<file path="config.mk">
export PLATFORM = asap7
export DESIGN_NAME = alu_operand_stage
export DESIGN_NICKNAME = d
export VERILOG_FILES = /design/src/rtl/alu_operand_pkg.sv /design/src/rtl/operand_fifo.sv /design/src/rtl/alu_operand_stage.sv
export SDC_FILE = /design/constraint.sdc
export NUM_CORES = 1
export LEC_CHECK = 0
export BUFFER_PORTS_ARGS = -buffer_cell BUFx2_ASAP7_75t_R
export CAP_MARGIN = 20
export CELL_PAD_IN_SITES_DETAIL_PLACEMENT = 1
export CELL_PAD_IN_SITES_GLOBAL_PLACEMENT = 2
export CORE_ASPECT_RATIO = 1.25
export CORE_MARGIN = 1.2
export CORE_UTILIZATION = 37
export CORNER = BC
export DETAILED_ROUTE_END_ITERATION = 12
export MAX_ROUTING_LAYER = M5
export PLACE_DENSITY = 0.85
export REMOVE_ABC_BUFFERS = 1
export SETUP_SLACK_MARGIN = 20.0
export SLEW_MARGIN = 10
export SYNTH_ARGS = -nofsm -noshare
export SYNTH_HDL_FRONTEND = slang
export SYNTH_SLANG_ARGS = --single-unit
export TNS_END_PERCENT = 1
</file>
<file path="constraint.sdc">
# times in ps, capacitances in fF
create_clock -name clk -period 280 [get_ports clk]
set_input_delay 70 -clock clk [delete_from_list [all_inputs] [get_ports clk]]
set_output_delay 70 -clock clk [all_outputs]
set_load 2 [all_outputs]
</file>
<file path="src/rtl/alu_operand_pkg.sv">
// Shared encodings and constants for the ALU operand stage.
package alu_operand_pkg;

  typedef enum logic [1:0] {
    SRC_A_PC   = 2'd0,
    SRC_A_REG  = 2'd1,
    SRC_A_MDR  = 2'd2,
    SRC_A_ZERO = 2'd3
  } sel_a_e;

  typedef enum logic [2:0] {
    SRC_B_REG      = 3'd0,
    SRC_B_FOUR     = 3'd1,
    SRC_B_SEXT     = 3'd2,
    SRC_B_SEXT_SH2 = 3'd3,
    SRC_B_A        = 3'd4,
    SRC_B_ZEXT     = 3'd5,
    SRC_B_LUI      = 3'd6,
    SRC_B_SHAMT    = 3'd7
  } sel_b_e;

  localparam logic [31:0] OPERAND_FOUR = 32'd4;

  // Base-width layout; WIDTH-parametrised modules declare the same field order locally.
  typedef struct packed {
    logic [31:0] op_a;
    logic [31:0] op_b;
  } operand_pair_t;

endpackage

</file>
<file path="src/rtl/operand_fifo.sv">
// In-order circular buffer of operand pairs with synchronous flush.
module operand_fifo #(
  parameter int unsigned WIDTH = 32,
  parameter int unsigned DEPTH = 2,
  localparam int unsigned LW = $clog2(DEPTH + 1),
  localparam int unsigned PW = $clog2(DEPTH)
) (
  input  logic               clk,
  input  logic               reset_n,
  input  logic               push,
  input  logic               pop,
  input  logic               flush,
  input  logic [2*WIDTH-1:0] wdata,
  output logic [2*WIDTH-1:0] rdata,
  output logic [LW-1:0]      level,
  output logic               full,
  output logic               empty
);

  logic [2*WIDTH-1:0] mem [DEPTH];
  logic [PW-1:0]      wr_ptr;
  logic [PW-1:0]      rd_ptr;
  logic               do_push;
  logic               do_pop;

  assign full    = (level == LW'(DEPTH));
  assign empty   = (level == '0);
  assign do_push = push && !full && !flush;
  assign do_pop  = pop && !empty && !flush;
  assign rdata   = mem[rd_ptr];

  // DEPTH is a power of two, so pointers wrap naturally.
  always_ff @(posedge clk or negedge reset_n) begin
    if (!reset_n) begin
      wr_ptr <= '0;
      rd_ptr <= '0;
      level  <= '0;
    end else if (flush) begin
      wr_ptr <= '0;
      rd_ptr <= '0;
      level  <= '0;
    end else begin
      if (do_push) wr_ptr <= wr_ptr + PW'(1);
      if (do_pop)  rd_ptr <= rd_ptr + PW'(1);
      case ({do_push, do_pop})
        2'b10:   level <= level + LW'(1);
        2'b01:   level <= level - LW'(1);
        default: level <= level;
      endcase
    end
  end

  always_ff @(posedge clk) begin
    if (do_push) mem[wr_ptr] <= wdata;
  end

endmodule

</file>
<file path="src/rtl/alu_operand_stage.sv">
// Operand source selection, immediate extension and optional swap, buffered
// ahead of the ALU through a small valid/ready FIFO.
module alu_operand_stage
  import alu_operand_pkg::*;
#(
  parameter int unsigned WIDTH = 32,
  parameter int unsigned DEPTH = 2,
  localparam int unsigned LW = $clog2(DEPTH + 1)
) (
  input  logic             clk,
  input  logic             reset_n,
  input  logic             in_valid,
  output logic             in_ready,
  input  logic [1:0]       sel_a,
  input  logic [2:0]       sel_b,
  input  logic             swap,
  input  logic [WIDTH-1:0] pc,
  input  logic [WIDTH-1:0] a,
  input  logic [WIDTH-1:0] b,
  input  logic [WIDTH-1:0] mdr,
  input  logic [15:0]      imm16,
  input  logic [4:0]       shamt,
  input  logic             flush,
  output logic             out_valid,
  input  logic             out_ready,
  output logic [WIDTH-1:0] op_a,
  output logic [WIDTH-1:0] op_b,
  output logic [LW-1:0]    level
);

  typedef struct packed {
    logic [WIDTH-1:0] op_a;
    logic [WIDTH-1:0] op_b;
  } pair_t;

  logic [WIDTH-1:0] src_a;
  logic [WIDTH-1:0] src_b;
  logic [WIDTH-1:0] imm_sext;
  logic [WIDTH-1:0] imm_zext;
  pair_t            wr_pair;
  pair_t            rd_pair;
  logic             full;
  logic             empty;
  logic             push;
  logic             pop;

  assign imm_sext = {{(WIDTH-16){imm16[15]}}, imm16};
  assign imm_zext = {{(WIDTH-16){1'b0}}, imm16};

  always_comb begin
    src_a = '0;
    case (sel_a_e'(sel_a))
      SRC_A_PC:   src_a = pc;
      SRC_A_REG:  src_a = a;
      SRC_A_MDR:  src_a = mdr;
      SRC_A_ZERO: src_a = '0;
      default:    src_a = '0;
    endcase
  end

  always_comb begin
    src_b = '0;
    case (sel_b_e'(sel_b))
      SRC_B_REG:      src_b = b;
      SRC_B_FOUR:     src_b = WIDTH'(OPERAND_FOUR);
      SRC_B_SEXT:     src_b = imm_sext;
      SRC_B_SEXT_SH2: src_b = imm_sext << 2;
      SRC_B_A:        src_b = a;
      SRC_B_ZEXT:     src_b = imm_zext;
      SRC_B_LUI:      src_b = imm_zext << 16;
      SRC_B_SHAMT:    src_b = {{(WIDTH-5){1'b0}}, shamt};
      default:        src_b = '0;
    endcase
  end

  always_comb begin
    wr_pair      = '0;
    wr_pair.op_a = swap ? src_b : src_a;
    wr_pair.op_b = swap ? src_a : src_b;
  end

  // reset_n gating keeps in_ready low while reset is held (level is already 0 then).
  assign in_ready  = reset_n && !full && !flush;
  assign push      = in_valid && in_ready;
  assign out_valid = !empty;
  assign pop       = out_valid && out_ready;
  assign op_a      = out_valid ? rd_pair.op_a : '0;
  assign op_b      = out_valid ? rd_pair.op_b : '0;

  operand_fifo #(
    .WIDTH (WIDTH),
    .DEPTH (DEPTH)
  ) u_fifo (
    .clk     (clk),
    .reset_n (reset_n),
    .push    (push),
    .pop     (pop),
    .flush   (flush),
    .wdata   (wr_pair),
    .rdata   (rd_pair),
    .level   (level),
    .full    (full),
    .empty   (empty)
  );

endmodule
</file>
==> results of run 1 <==
==> critical path, stage by stage, from the launching register on <==
cell	delay [ps]
DFFASRHQNx1	45
BUFx10	22
BUFx12f	20
NAND2x2	6
OA211x2	28
BUFx6f	15
==> sequential cells by signal, indices dropped and copies added (netlist names) <==
name / cells
u_fifo.mem: 128
u_fifo.level: 2
u_fifo.rd_ptr: 1
u_fifo.wr_ptr: 1
==> cell families after synthesis <==
group	after synthesis	synth area share (%)
buffers and inverters	188	9.72
AND/OR/NAND/NOR	339	22.5
other	1	0.0328
flip-flops	132	29.1
AO/OA/AOI/OAI	469	38.6
==> timing repair <==
item                       4_1_cts  5_1_grt
resized for setup               86       21
setup buffers                    4        1
gates cloned                     8        0
hold buffers                     1        0
setup endpoints to repair       64       65
pin swaps                       42       12
hold endpoints to repair         4        0
==> layout by cell type, fill, tap and decap left out, drive strengths merged <==
cell and instances:
OAI21 1, OA33 13, DFFHQN 128, NAND2 172, AO211 15, AND3 36, OA21 164, OR2 19
AO22 1, AOI22 7, OR3 21, NOR2 12, BUF 318, INV 79, AO21 129, OA211 95
DFFASRHQN 4, AOI21 2, TIEHI 4, OR4 2, AO221 7, OAI22 12, AO32 23, AND4 17
AND2 60
==> stage by stage <==
stage,util [%],cells,hold WS [ps]
final,45.3,1497,14.0
after global placement,42.2,1451,35.0
after floorplan,-,1021,34.3
after global routing,45.3,1497,10.2
after detailed placement,42.2,1451,35.9
after CTS,45.0,1496,10.4
==> power groups by stage <==
stage	Clock, µW	Sequential [µW]	Combinational (µW)
floorplan	0	1240	755
global placement	0	1240	956
finish	905	1220	1010
detailed placement	0	1240	966
global route	936	1240	1060
CTS	910	1230	1010
==> cell type report <==
cell class / instances / area share [%]
Tap cell: 156 / 2.82
Clock buffer: 30 / 3.73
Inverter: 77 / 2.18
Timing Repair Buffer: 288 / 16.3
Tie cell: 4 / 0.109
Clock inverter: 2 / 0.109
Multi-Input combinational cell: 808 / 50.6
Sequential cell: 132 / 24.1
==> path summary, 6_finish.rpt <==
| path | start | endpoint | depth (start not counted) |
|---|---|---|---|
| min in group clk | flush | u_fifo.level[1]$_DFFE_PN0P_ | 2 |
| hold reg to reg | u_fifo.mem[1][46]$_DFFE_PP_ | u_fifo.mem[1][46]$_DFFE_PP_ | 1 |
| setup reg to reg | u_fifo.level[1]$_DFFE_PN0P_ | u_fifo.mem[0][8]$_DFFE_PP_ | 7 |
| hold / removal | reset_n | u_fifo.wr_ptr$_DFFE_PN0P_ | 2 |
| setup / recovery | u_fifo.rd_ptr$_DFFE_PN0P_ | op_a[26] | 5 |
| max in group asynchronous | reset_n | u_fifo.level[1]$_DFFE_PN0P_ | 2 |
==> routing by layer <==
layer  part of all wire (%)  global-route usage, %  vias to the layer above
M1                        -                      -                     4396
M2                       38                   23.6                     6363
M7                        0                      -                        -
M6                        0                      -                        0
M3                       49                   22.3                      620
M4                      8.8                   3.61                      128
M5                      4.1                   3.45                        0
==> metrics.md, run 1 <==
| Metric | Value |
|---|---|
| Crit share post-route | 102% |
| VDD IR max | 0.00430 V |
| Post-synth ARST share | 3.03% |
| Switching Share | 28.2% |
| Die height | 23.6 µm |
| Failing checks | negative setup slack |
| Share of cells above drive strength 1 | 51.8% |
| Register share of total power | 39.0% |
| Initial Util | 37.5% |
| Die X | 19.4 µm |
| Synth cell count leaders | NAND2x1, OA21x2, AO21x1, DFFHQNx1, OA211x2 |
| Max capacitance violation total | 0 |
| Slew @ Worst Pin | 133 ps |
| Crit. End Element | primary output |
| Iter 0 DRT Violations | 245 |
| Worst clock skew | 3.49 ps |
| Skew-Pair Late Insertion Delay | 64 ps |
| I/O Pins | 228 |
| Top-count cell post-synth | NAND2x1 |
| Cts bufs inserted | 17 |
| Max transition margin | 58.4% |
| Avg Inst Size Synth | 0.118 µm² |
| Status | finished with violations |
| CP required | 210 ps |
| Crit path DAT | 216 ps |
| Placed Area | 150 µm² |
| Tot GR Track Use | 14.2% |
| Fin area | 161 µm² |
| Clk buf depth | 2 |
| Mapped cell area | 133 µm² |
| Slew Limit Fails | 0 |
| Pre-Repair DR Iteration Count | 4 |
| # setup viols final | 39 |
| Die area | 458 µm² |
| Worst setup margin | -5.84 ps |
| Std cell rows | 78 |
| Detail Route M4 WL | 368 µm |
| Fill count | 2432 |
| Max Fclk | 3.50 GHz |
| Vias in the first global route | 10.9k |
| Register area | 38.8 µm² |
| Setup CP Type | reg2out |
| Internal power | 2260 µW |
| Sequential-to-total area share from yosys stat | 29.1% |
| Routed len/inst | 2.80 µm |
| Post-Place Worst Slack | 4.65 ps |
| Nets | 1488 |
| M2 Wirelength | 1.60 mm |
| Final hold violation count | 0 |
| Psw | 885 µW |
| Antenna diodes | 0 |
| Drt via density | 7.69 |
| Synth Flop Type | DFFHQNx1 |
| RSZ-0062 raised after global routing | yes |
| Root buf cell | BUFx4 |
| Top cell type's share of synthesized area | 28.0% |
| Largest area contributor in the netlist | DFFHQNx1 |
| Hold Path Class | in2async |
| Core ar. | 356 µm² |
| TNS Setup | -76.9 ps |
| M3 WL post-DR | 2.05 mm |
| Area contributors post-synth | DFFHQNx1, OA21x2, NAND2x1 |
| Clock power share | 28.8% |
| Register bit total from synthesis | 132 |
| CP Launch Type | register |
| TritonCTS clock tree | done |
| DR DRC count | 0 |
| Largest net degree at the start of global routing | 68 |
| Remaining Overflow, GRT | 0 |
| Post-synthesis cell type count | 34 |
| Gate Count Post-Synth | 1129 |
| R2r setup slk | 59 ps |
| Routability cong. | 0.587 |
| # clock sinks | 132 |
| Crit-path max FO | 8 |
| Total power | 3140 µW |
| Area grow syn2layout | 20.9% |
| Worst-path clk slew | 12 ps |
| Routed wire length | 4.19 mm |
| Area of the multi-input gates | 81.6 µm² |
| Tmin final | 286 ps |
| CTS H-tree depth | 4 |
| LEAKAGE | 0.109 µW |
| Via Count | 11.5k |
| ANT nets after route | 0 |
| Global-route wire length before repair | 6.25 mm |
| Yosys warns | 1 |
| Buffers added on ports | 227 |
| Post-DP HPWL | 3.00 mm |
| Comb pwr share | 32.2% |
| Power per cell area | 19500 mW/mm² |
Power figures use the tool's default switching activity.
==> run 2: changes to the inputs <==
- ABC_AREA: unset -> 1
- CORE_UTILIZATION: 37 -> 38
==> run 2 against run 1 <==
Against the previous run:
- the flow still finishes with violations (negative setup slack)
- non-clock buffer count fell by 2
- worst hold slack got worse by 1.1 ps
- setup slack improved by 3.0 ps
- die area fell by 2.5%
- global-route usage barely moved
- area after synthesis fell by 0.13%
- cell count fell by 3.8%
- critical path depth did not move
- first-iteration DRC count fell by 59%
- count of clock-buffer cells in the layout fell by 4
- clock skew fell by 0.57 ps
- critical path type unchanged
- largest cell class unchanged
==> metrics.md, run 2 <==
| Metric | Value |
|---|---|
| Iter 0 DRT Violations | 101 |
| Max transition margin | 65.6% |
| DR DRC count | 0 |
| Root buf cell | BUFx4 |
| Clk buf depth | 2 |
| Gate Count Post-Synth | 1052 |
| Pre-Repair DR Iteration Count | 3 |
| Die X | 19.1 µm |
| Nets | 1435 |
| Crit share post-route | 101% |
| Biggest regs | u_fifo.mem x128, u_fifo.level x2 |
| Synth cell count leaders | AOI21x1, AND2x2, DFFHQNx1, NAND2x1, OAI21x1 |
| Vias in the first global route | 10.2k |
| Buffers added on ports | 227 |
| Yosys warns | 1 |
| Area grow syn2layout | 19.5% |
| Via Count | 10.4k |
| Tot GR Track Use | 14.1% |
| # setup viols final | 11 |
| CP Launch Type | register |
| Register bit total from synthesis | 132 |
| Fin area | 159 µm² |
| Crit-path max FO | 17 |
| Max reg flops | 128 |
| Worst setup margin | -2.87 ps |
| Max capacitance violation total | 0 |
| Drt via density | 7.22 |
| Hold Worst Slack | 12.9 ps |
| CTS H-tree depth | 4 |
| ANT nets after route | 0 |
| Cts bufs inserted | 17 |
| Die area | 447 µm² |
| Area contributors post-synth | DFFHQNx1, AOI21x1, AND2x2 |
| Routed wire length | 3.95 mm |
| Top cell type's share of synthesized area | 28.0% |
| Largest net degree at the start of global routing | 36 |
| I/O Pins | 228 |
| Power per cell area | 29000 mW/mm² |
| Avg Inst Size Synth | 0.127 µm² |
| Final hold violation count | 0 |
| Crit. End Element | primary output |
| Placed Area | 151 µm² |
| Core ar. | 342 µm² |
| Slew Limit Fails | 0 |
| Routed len/inst | 2.74 µm |
| Commonest non-fill, non-tap cell in the layout | AOI21x1 |
| CP required | 210 ps |
| Largest area contributor in the netlist | DFFHQNx1 |
| Hold Path Class | in2async |
| Antenna diodes | 0 |
| Slew @ Worst Pin | 110 ps |
| Post-synthesis cell type count | 35 |
| Crit path DAT | 213 ps |
| Commonest cells after routing, fill and taps aside | AOI21x1, BUFx2, AND2x2 |
| Share of cells above drive strength 1 | 41.8% |
| Worst-path clk slew | 12 ps |
| VDD IR max | 0.0120 V |
| Die height | 23.3 µm |
| Routability cong. | 0.601 |
| RSZ-0062 raised after global routing | yes |
| Skew-Pair Late Insertion Delay | 62 ps |
| # clock sinks | 132 |
| Max Fclk | 3.54 GHz |
| Post-synth ARST share | 3.03% |
| Sequential-to-total area share from yosys stat | 29.2% |
| Post-DP HPWL | 2.95 mm |
| Std cell rows | 76 |
| Tmin final | 283 ps |
| Worst clock skew | 2.92 ps |
| Setup CP Type | reg2out |
| Remaining Overflow, GRT | 0 |
| Status | finished with violations |
| Largest Register | u_fifo.mem |
| LEAKAGE | 0.0984 µW |
| Synth Flop Type | DFFHQNx1 |
| Failing checks | negative setup slack |
| TritonCTS clock tree | done |
| Mapped cell area | 133 µm² |
| Top-count cell post-synth | AOI21x1 |
| Global-route wire length before repair | 5.91 mm |
| Initial Util | 38.9% |
-- run 2: cell types whose count changed after synthesis, moves of 70 or more --
| cell | change |
|---|---|
| OA21x2 | -129 |
| AND2x2 | +89 |
| NAND2x1 | -70 |
| AOI21x1 | +227 |
| OAI21x1 | +86 |
| OA211x2 | -94 |
-- run 2: report_power, final --
| group | internal, µW | switching, µW | leakage [µW] |
|---|---|---|---|
| logic | 1140 | 1140 | 0.0748 |
| registers | 1320 | 203 | 0.0187 |
| clock network | 500 | 306 | 0.00496 |
-- run 2: path summary, 6_finish.rpt --
kind / from / endpoint / slack (ps) / depth (start not counted)
min in group clk: flush / u_fifo.wr_ptr$_DFFE_PN0P_ / 35 / 3
setup / recovery: u_fifo.rd_ptr$_DFFE_PN0P_ / op_a[4] / -3 / 5
hold reg to reg: u_fifo.mem[1][6]$_DFFE_PP_ / u_fifo.mem[1][6]$_DFFE_PP_ / 45 / 2
max in group asynchronous: reset_n / u_fifo.level[0]$_DFFE_PN0P_ / 251 / 2
hold / removal: reset_n / u_fifo.rd_ptr$_DFFE_PN0P_ / 13 / 2
setup reg to reg: u_fifo.level[1]$_DFFE_PN0P_ / u_fifo.mem[1][7]$_DFFE_PP_ / 43 / 8
-- run 2: kinds of logic (layout without fill, tap and decap cells) --
| logic type | Yosys count | in the layout | share of synthesized area, % |
|---|---|---|---|
| other | 1 | 4 | 0.0328 |
| AOI/OAI and AO/OA | 465 | 465 | 40.1 |
| xor gates and xnor gates | 2 | 2 | 0.241 |
| buffers and inverters | 142 | 375 | 8.41 |
| and+or+nand+nor | 310 | 310 | 22.0 |
| DFF | 132 | 132 | 29.2 |
-- run 2: cell type report --
cell class / count / area (µm²)
flip-flops and latches: 132 / 38.8
inverters: 57 / 2.80
well taps: 152 / 4.43
fillers: 2364 / 183
clock buffers: 26 / 4.97
repair buffers: 286 / 24.3
tie cells: 4 / 0.175
multi-input cells: 777 / 83.2
clock inverters: 6 / 0.437
-- run 2: routing by layer --
| layer | wire length [µm] | vias to the layer above | GRT usage (%) | share of wire [%] |
|---|---|---|---|---|
| M7 | 0 | - | - | 0 |
| M3 | 1880 | 521 | 21.9 | 48 |
| M2 | 1580 | 5743 | 24.8 | 40 |
| M5 | 171 | 0 | 3.23 | 4.3 |
| M4 | 317 | 134 | 2.96 | 8.0 |
| M1 | - | 3998 | - | - |
| M6 | 0 | 0 | - | 0 |
-- run 2: per-stage QoR --
step,worst slack [ps],setup TNS (ps),total power [µW],instances,utilization (%)
finish,-2.87,-13.4,4610,1440,46.5
global route,-9.48,-426,4780,1440,46.5
CTS,-1.55,-5.51,4630,1440,46.4
detailed placement,14.6,0,3700,1392,44.0
global placement,14.7,0,3680,1392,44.0
floorplan,-310,-32891,3130,970,-
-- run 2: worst max-delay path: stages, from the launching register on --
cell and delay, ps:
DFFASRHQNx1 49, BUFx3 20, BUFx6f 15, BUFx10 22, AOI21x1 15, BUFx3 16
-- run 2: repair_timing --
action                                  in CTS  in global routing
endpoints found under the setup margin      65                 64
pin swaps                                   13                  3
hold endpoints to repair                     4                  0
cloned                                       4                  0
gates resized for setup                     44                  7
hold buffers                                 1                  0
setup buffers                               11                  0
==> run 3: changes to the inputs <==
- CORE_UTILIZATION: 38 -> 39
- CTS_BUF_LIST: unset -> BUFx4_ASAP7_75t_R
- PLACE_DENSITY: 0.85 -> 0.87
- clock period: 280 -> 340 ps (I/O delays scaled with it)
==> run 3 against run 2 <==
Against the previous run:
- the run now ends clean
- routed wire length down 1.4%
- via count up 1.2%
- die area down 2.3%
- clock skew up 1.7 ps
- final area down 4.1%
- sequential power down 18%
- sequential cell count unchanged
- sequential share of layout area up 1.1 points
- setup slack better by 30 ps
- combinational power down 22%
- non-clock buffer count down 26
- count of clock-buffer cells in the layout down 8
- largest power group unchanged
==> metrics.md, run 3 (same netlist as run 2, synthesis figures left out) <==
| Metric | Value |
|---|---|
| Vias in the first global route | 10.0k |
| Tot GR Track Use | 13.9% |
| Crit-path max FO | 23 |
| CP Launch Type | register |
| Die X | 18.9 µm |
| Routability cong. | 0.593 |
| Max capacitance violation total | 0 |
| Via Count | 10.5k |
| RSZ-0062 raised after global routing | yes |
| Psw | 1310 µW |
| Placed Area | 149 µm² |
| Slew @ Worst Pin | 147 ps |
| R2r setup slk | 88 ps |
| CP required | 255 ps |
| R2R Path End | u_fifo.mem[1][16]$_DFFE_PP_ |
| # clock sinks | 132 |
| Routed len/inst | 2.76 µm |
| Root buf cell | BUFx4 |
| Global-route wire length before repair | 5.81 mm |
| Max Fclk | 3.19 GHz |
| Cell count of the worst reg-to-reg path | 8 |
| Hold Path Class | in2async |
| Tmin final | 313 ps |
| Routed wire length | 3.89 mm |
| # setup viols final | 0 |
| Hold Worst Slack | 20.7 ps |
| Slew Limit Fails | 0 |
| Crit. End Element | primary output |
| Std cell rows | 75 |
| Post-Place Worst Slack | 39.4 ps |
| Pre-Repair DR Iteration Count | 4 |
| Drt via density | 7.45 |
| Most used routing layer | M2 |
| Commonest non-fill, non-tap cell in the layout | AOI21x1 |
| Internal power | 2070 µW |
| Worst path slowest cell | DFFASRHQNx1 |
| I/O Pins | 228 |
| Iter 0 DRT Violations | 99 |
| Setup CP Type | reg2out |
| Largest stage delay, worst path | 52 ps |
| Switching Share | 38.8% |
| Register share of total power | 37.0% |
| Delay-heaviest family, CP | flip-flops |
| Fin area | 153 µm² |
| Clk buf depth | 2 |
| Grt M2 use | 25.2% |
| Cts hold-fix bufs | 0 |
| Remaining Overflow, GRT | 0 |
| Buffers added on ports | 227 |
| Worst clock skew | 4.61 ps |
| Grt M3 use | 20.7% |
| Clock power share | 10.9% |
| Share of cells above drive strength 1 | 40.5% |
| Commonest cells after routing, fill and taps aside | AOI21x1, BUFx2, AND2x2 |
| Nets | 1409 |
| Crit path DAT | 228 ps |
| Crit share post-route | 92.1% |
| VDD IR max | 0.00844 V |
| Biggest regs | u_fifo.mem x128, u_fifo.level x2 |
| Final core occ | 45.7% |
| Cts bufs inserted | 17 |
| Final hold violation count | 0 |
| Max reg flops | 128 |
| Largest net degree at the start of global routing | 65 |
| Status | completed |
| LEAKAGE | 0.0908 µW |
| Worst setup margin | 26.7 ps |
| Worst-path clk slew | 18 ps |
| Area grow syn2layout | 14.6% |
| Power per cell area | 22200 mW/mm² |
| Initial Util | 39.9% |
| Core ar. | 334 µm² |
| Max transition margin | 54.2% |
| Buf+Inv Stages, Crit Path | 2 |
| Antenna diodes | 0 |
| M4 Use GR | 3.12% |
| Die height | 23.1 µm |
| Largest Register | u_fifo.mem |
| Post-DP HPWL | 2.84 mm |
| Skew-Pair Late Insertion Delay | 56 ps |
| Cell-by-cell trace of the critical path | AND2x4 -> BUFx3 -> AO21x1 -> AOI21x1 -> BUFx2 |
| DR DRC count | 0 |
| FF-to-FF Start | u_fifo.level[1]$_DFFE_PN0P_ |
| Die area | 436 µm² |
| CTS H-tree depth | 4 |
| Comb pwr share | 52.1% |
| ANT nets after route | 0 |
| TritonCTS clock tree | done |
==> run 3: changes by cell type in the layout (fill, tap and decap cells not counted), sizes merged <==
cell  previous run  this run
BUF            312       278
INV             63        70
==> run 3: worst max path at each step <==
stage	from	end	slack, ps	cells past startpoint
floorplan	u_fifo.rd_ptr$_DFFE_PN0P_	op_a[0]	-265	3
global placement	sel_b[1]	u_fifo.mem[0][22]$_DFFE_PP_	46	8
detailed placement	sel_b[1]	u_fifo.mem[1][53]$_DFFE_PP_	39	8
CTS	u_fifo.rd_ptr$_DFFE_PN0P_	op_b[18]	17	4
global route	u_fifo.rd_ptr$_DFFE_PN0P_	op_b[31]	17	4
finish	u_fifo.level[1]$_DFFE_PN0P_	op_a[29]	27	5
==> run 3: through the flow <==
stage	setup TNS (ps)	power (µW)	cells
floorplan	-25541	2570	970
global placement	0	3020	1376
detailed placement	0	3030	1376
CTS	0	3390	1408
global route	0	3520	1411
finish	0	3390	1411
==> run 3: area by class of cell <==
cell class              count  area (µm²)
clock buffers              18        1.84
clock inverters            13       0.860
fillers                  2264         181
inverters                  57        2.81
multi-input cells         777        83.1
flip-flops and latches    132        38.8
well taps                 150        4.37
tie cells                   4       0.175
repair buffers            260        20.5
==> run 3: worst register-to-register path, stage by stage (launching register included) <==
cell and delay (ps):
DFFASRHQNx1 51, BUFx3 18, INVx3 7, NAND2x1 10, AND4x2 37, NAND2x2 15, BUFx6f 26, AND2x2 65
AOI21x1 9
==> run 3: power groups by stage <==
stage	Clock, µW	Combinational, µW	Sequential [µW]
floorplan	0	1280	1290
global placement	0	1740	1280
detailed placement	0	1750	1280
CTS	371	1760	1250
global route	390	1860	1270
finish	369	1770	1250
==> run 3: timing repair <==
action	4_1_cts	5_1_grt
gates cloned	0	1
resized for setup	2	10
setup buffers	1	2
endpoints found under the setup margin	61	56
pin swaps	0	1
==> run 3: per-layer routing <==
| layer | share of wire (%) | wire (µm) |
|---|---|---|
| M6 | 0 | 0 |
| M7 | 0 | 0 |
| M5 | 3.6 | 141 |
| M4 | 8.8 | 344 |
| M3 | 46 | 1810 |
| M2 | 41 | 1600 |
